`config.mk`:
```
export PLATFORM = asap7
export DESIGN_NAME = lcd_sink
export DESIGN_NICKNAME = d
export VERILOG_FILES = /design/src/rtl/lcd_sink.sv
export SDC_FILE = /design/constraint.sdc
export NUM_CORES = 1
export LEC_CHECK = 0
export ABC_AREA = 1
export ABC_CLOCK_PERIOD_IN_PS = 770
export BUFFER_PORTS_ARGS = -buffer_cell BUFx2_ASAP7_75t_R
export CORE_MARGIN = 1
export CORE_UTILIZATION = 59
export CORNER = WC
export DETAILED_ROUTE_END_ITERATION = 10
export GPL_ROUTABILITY_DRIVEN = 0
export GPL_TIMING_DRIVEN = 0
export PLACE_DENSITY = 0.82
export SYNTH_ARGS = -nofsm -noshare
export SYNTH_HDL_FRONTEND = slang
export SYNTH_SLANG_ARGS = --single-unit
```
`constraint.sdc`:
```
# times in ps, capacitances in fF
create_clock -name clk -period 770 [get_ports clk]
set_input_delay 38.5 -clock clk [delete_from_list [all_inputs] [get_ports clk]]
set_output_delay 38.5 -clock clk [all_outputs]
set_load 10 [all_outputs]
```
`src/rtl/lcd_sink.sv`:
```
// HD44780-style LCD bus sink: decodes 8-bit/4-bit nibble transfers, tracks the cursor
// and optionally mirrors a 2x16 display buffer (enable with macro LCD_SINK_BUFFER_EN).
module lcd_sink (
    input  logic       clk,
    input  logic       reset,
    input  logic       en,
    input  logic       rs,
    input  logic [3:0] data,
    output logic       byte_valid,
    output logic       byte_rs,
    output logic [7:0] byte_data,
    output logic       mode_4bit,
    output logic       sync_err,
    output logic [4:0] cursor_addr,
    input  logic [4:0] rd_addr,
    output logic [7:0] rd_data
);
    typedef enum logic [1:0] {S8, S4_HI, S4_LO} state_t;

    state_t     state_q, state_d;
    logic       en_q, rs_q;
    logic [3:0] data_q;
    logic [3:0] hi_q, hi_d;
    logic       hi_rs_q, hi_rs_d;
    logic       valid_q, valid_d;
    logic       brs_q, brs_d;
    logic [7:0] bdata_q, bdata_d;
    logic       eff_q, eff_d;
    logic       mode_q, mode_d;
    logic       serr_q, serr_d;
    logic [4:0] cur_q, cur_d;
    logic       fall;
    logic       cmd_clear, cmd_home, cmd_addr, dat_wr;

    assign fall = en_q & ~en;

    always_ff @(posedge clk or posedge reset) begin
        if (reset) begin
            state_q <= S8;
            en_q    <= 1'b0;
            rs_q    <= 1'b0;
            data_q  <= '0;
            hi_q    <= '0;
            hi_rs_q <= 1'b0;
            valid_q <= 1'b0;
            brs_q   <= 1'b0;
            bdata_q <= '0;
            eff_q   <= 1'b0;
            mode_q  <= 1'b0;
            serr_q  <= 1'b0;
            cur_q   <= '0;
        end else begin
            state_q <= state_d;
            en_q    <= en;
            rs_q    <= rs;
            data_q  <= data;
            hi_q    <= hi_d;
            hi_rs_q <= hi_rs_d;
            valid_q <= valid_d;
            brs_q   <= brs_d;
            bdata_q <= bdata_d;
            eff_q   <= eff_d;
            mode_q  <= mode_d;
            serr_q  <= serr_d;
            cur_q   <= cur_d;
        end
    end

    // eff_d marks bytes that act on cursor/buffer; 8-bit-mode bytes only reach byte_*.
    always_comb begin
        state_d = state_q;
        hi_d    = hi_q;
        hi_rs_d = hi_rs_q;
        valid_d = 1'b0;
        brs_d   = brs_q;
        bdata_d = bdata_q;
        eff_d   = 1'b0;
        mode_d  = mode_q;
        serr_d  = 1'b0;
        if (fall) begin
            case (state_q)
                S8: begin
                    valid_d = 1'b1;
                    brs_d   = rs_q;
                    bdata_d = {data_q, 4'h0};
                    if (!rs_q && data_q == 4'h2) begin
                        state_d = S4_HI;
                        mode_d  = 1'b1;
                    end
                end
                S4_HI: begin
                    hi_d    = data_q;
                    hi_rs_d = rs_q;
                    state_d = S4_LO;
                end
                S4_LO: begin
                    if (rs_q == hi_rs_q) begin
                        valid_d = 1'b1;
                        eff_d   = 1'b1;
                        brs_d   = rs_q;
                        bdata_d = {hi_q, data_q};
                        state_d = S4_HI;
                    end else begin
                        serr_d  = 1'b1;
                        hi_d    = data_q;
                        hi_rs_d = rs_q;
                    end
                end
                default: state_d = S8;
            endcase
        end
    end

    assign cmd_clear = valid_q & eff_q & ~brs_q & (bdata_q == 8'h01);
    assign cmd_home  = valid_q & eff_q & ~brs_q & (bdata_q[7:1] == 7'h01);
    assign cmd_addr  = valid_q & eff_q & ~brs_q & bdata_q[7];
    assign dat_wr    = valid_q & eff_q & brs_q;

    always_comb begin
        cur_d = cur_q;
        if (cmd_clear || cmd_home)
            cur_d = '0;
        else if (cmd_addr)
            cur_d = {bdata_q[6], bdata_q[3:0]};
        else if (dat_wr)
            cur_d = cur_q + 5'd1;
    end

`ifdef LCD_SINK_BUFFER_EN
    logic [7:0]  mem_q [32];
    logic [31:0] full_q;

    always_ff @(posedge clk or posedge reset) begin
        if (reset)
            full_q <= '0;
        else if (cmd_clear)
            full_q <= '0;
        else if (dat_wr)
            full_q[cur_q] <= 1'b1;
    end

    always_ff @(posedge clk) begin
        if (dat_wr)
            mem_q[cur_q] <= bdata_q;
    end

    assign rd_data = full_q[rd_addr] ? mem_q[rd_addr] : 8'h20;
`else
    logic unused_rd;
    assign unused_rd = ^rd_addr;
    assign rd_data   = 8'h20;
`endif

    assign byte_valid  = valid_q;
    assign byte_rs     = brs_q;
    assign byte_data   = bdata_q;
    assign mode_4bit   = mode_q;
    assign sync_err    = serr_q;
    assign cursor_addr = cur_q;
endmodule

```
==> reports/metrics.yaml <==
sta:
  report.final.hold_viol_count: 0
  final.setup.tns_ps: 0
  setup-violations-final: 0
  measured_slew_at_the_worst_slew_check_pin_ps: 136
  drv_slew: 0
  timing.fmax_mhz: 2580
  relSlewSlack: 0.576
  timing.clock.skew_ps: 6.70
  setup_repair_after_global_routing_missed_its_margin: "no"
  min_period_over_period: 0.503
  layout_min_cycle_time_ps: 387
yosys:
  synth-xor-area-share: 0.0198
  cell_taking_the_most_area_after_synthesis: "DFFASRHQNx1"
  ys_ff_latch: 31
  ys_seq_area_frac: 0.484
  synth_top_area_frac: 0.484
  yosys.area_share.adder: 0
  post_synth_and_or_nand_nor_area_fraction: 0.250
  synth_warnings: 1
  syn-mean-instance-area_um2: 0.138
  synth_commonest_cells: "33 x NOR2x1, 31 x DFFASRHQNx1, 26 x INVx1, 19 x AO21x1, 17 x NAND2x1"
  complex_gate_fraction_of_the_synthesized_area: 0.147
  mapped_cells: 176
  prevailing_post_synth_register_cell: "DFFASRHQNx1"
  largest_family_of_logic_cells_by_synthesized_area: "simple AND/OR/NAND/NOR gates"
  netlist_area_um2: 24.3
  synth.area.top_cells: "DFFASRHQNx1 48%, NOR2x1 12%, AO21x1 6.8%, NAND2x1 6.1%, OAI21x1 4.8%"
  ys_async_sr_fraction: 1.00
  yosys.cell_types.count: 23
  synthMostInstantiatedCell: "NOR2x1"
floorplanning:
  starting_density_of_the_core: 0.614
  vertical_die_dimension_um: 8.42
  row_count: 23
  core_um2: 39.6
  die_width_um: 8.42
  die_area_um2: 70.8
  io-pin-count: 38
drt:
  firstDrtPassIters: 2
  ant_nets: 0
  wl_m3_um: 195
  wirelength_um: 369
  route.detailed.vias_per_inst: 5.07
  route.layer.m2.wl_um: 125
  vias: 1546
  m4_wirelength_um: 33
  drc: 0
  drt-wirelength-per-cell_um: 1.21
  detail_route.iter0.violations: 41
placement:
  dpl.hpwl_um: 288
  numPortBuffers: 24
  dp_cells: 284
final_layout:
  fraction_of_final_layout_cells_sized_beyond_drive_strength_1: 0.301
  finish.cell_count_without_fillers: 305
  layout-area-overhead-vs-synth_pct: 27.2
  antennaDiodeCount: 0
  finish.net_count: 271
clocking:
  cts_num_sinks: 31
  clock_pin_slew_on_the_worst_setup_and_hold_paths_ps: 43
  post_cts.resized_instances: 0
  clk-insertion-delay-late_ps: 73
  cts_tree: "built"
  max-clock-path-buffers: 2
  post-cts-setup-buffers: 0
  cts_bufs_inserted: 5
  hold_buffers: 13
  root_buffer: "BUFx2"
  cts_h_tree_depth: 2
global_route:
  first_pass_grt_wire_length_um: 646
  grt_start_max_net_pins: 19
  gr-usage-all-layers: 0.0737
  grt_pass1_vias: 1552
  globalRoute.totalOverflow: 0
setup_path:
  critical_path.cell_chain: "INVx4 > NOR2x2 > INVx6 > NOR2x2 > NOR2x2 > BUFx12f > NOR2x1 > AO21x2"
  worst_path_largest_cell_delay_ps: 130
  timing.critical_path.required_ps: 840
  timing.rr.end: "byte_rs"
  critPathLaunchType: "flop"
  worstPathArrival_ps: 457
  worst_path_most_repeated_cell: "NOR2x2"
  crit_path_max_fanout: 10
  critical_path.slowest_cell: "DFFASRHQNx1"
  critPathKind: "reg2reg"
  rr_worst_depth: 8
  r2r_slack_ps: 383
  r2r-start: "state_q[0]"
  crit_path_end_kind: "flop"
worst_hold_path:
  worst_hold_path_type: "in2async"
power:
  total_power_mw: 0.163
  power.leakage_nw: 317
  irDropWorstVdd_mv: 2.19
  power_per_cell_area_nw_per_um2: 5260
status:
  status: "complete, no violations"
job:
  max_cap_viol_count: 0
## stage by stage
stage / setup WS (ps) / cell area (µm²) / hold slack, ps / util
after floorplan: 379 / 25.9 / 19.6 / -
after global placement: 388 / 29.0 / 45.2 / 0.733
after detailed placement: 388 / 29.2 / 45.4 / 0.737
after CTS: 383 / 30.9 / 9.15 / 0.781
after global routing: 370 / 30.9 / 5.82 / 0.781
final: 383 / 30.9 / 8.74 / 0.781
## kinds of logic after synthesis
family / count (synthesis)
XOR/XNOR: 3
flip-flops: 31
other: 2
AND/OR/NAND/NOR: 65
buffers and inverters: 39
AO/OA/AOI/OAI: 36
## cell usage in the layout (no fill, tap or decap), drive strengths merged, types with 2 or more instances in the layout
master     count
OA21           2
INV           29
NOR2          36
BUF           56
AOI21          2
TIEHI         32
AND2           7
TIELO          7
AO21          22
OAI21         10
XOR2           2
NAND3          3
DFFASRHQN     31
NAND2         17
## metal layers
layer,part of all wire,global-route usage,vias to the layer above
M1,-,-,652
M2,0.34,0.135,803
M3,0.53,0.162,69
M4,0.089,0.0378,22
M5,0.038,0.0265,0
M6,0,0,0
M7,0,0,-
## layout make-up
class,instances,area (µm²)
buffer,10,0.919
clock buffer,8,0.787
fill,223,8.68
inverter,29,1.41
multi-input combinational,104,10.1
sequential,31,11.8
tap,46,1.34
tie,39,1.71
timing repair buffer,38,2.84
## registers in the layout, indices dropped and copies added (netlist names)
| signal | flops |
|---|---|
| sync_err | 1 |
| en_q | 1 |
| byte_data | 8 |
| hi_q | 4 |
| hi_rs_q | 1 |
| byte_valid | 1 |
| eff_q | 1 |
| rs_q | 1 |
| state_q | 2 |
| byte_rs | 1 |
| mode_4bit | 1 |
| cursor_addr | 5 |
| data_q | 4 |
## worst max-delay path, delay by kind of cell, from the launching register on
family | cells | cell delay [ps]
buffers and inverters | 3 | 96
flip-flops | 1 | 130
AND/OR/NAND/NOR | 4 | 114
AO/OA/AOI/OAI | 1 | 41
## how the worst max path moves through the flow
| stage | cells after the start | from | slack [ps] | end |
|---|---|---|---|---|
| finish | 8 | state_q[0] | 383 | byte_rs |
| global route | 8 | state_q[0] | 370 | byte_data[0] |
| CTS | 8 | state_q[0] | 383 | byte_data[0] |
| detailed placement | 8 | state_q[0] | 388 | byte_data[0] |
| global placement | 8 | state_q[0] | 388 | byte_data[0] |
| floorplan | 5 | byte_rs | 379 | cursor_addr[1] |
## report_power, final
group	leakage [nW]	internal [mW]	switching (mW)
clock network	12.3	0.0129	0.0117
logic	238	0.0295	0.0503
registers	66.9	0.0451	0.0127
Note: power is estimated with default switching activity, not from simulation.
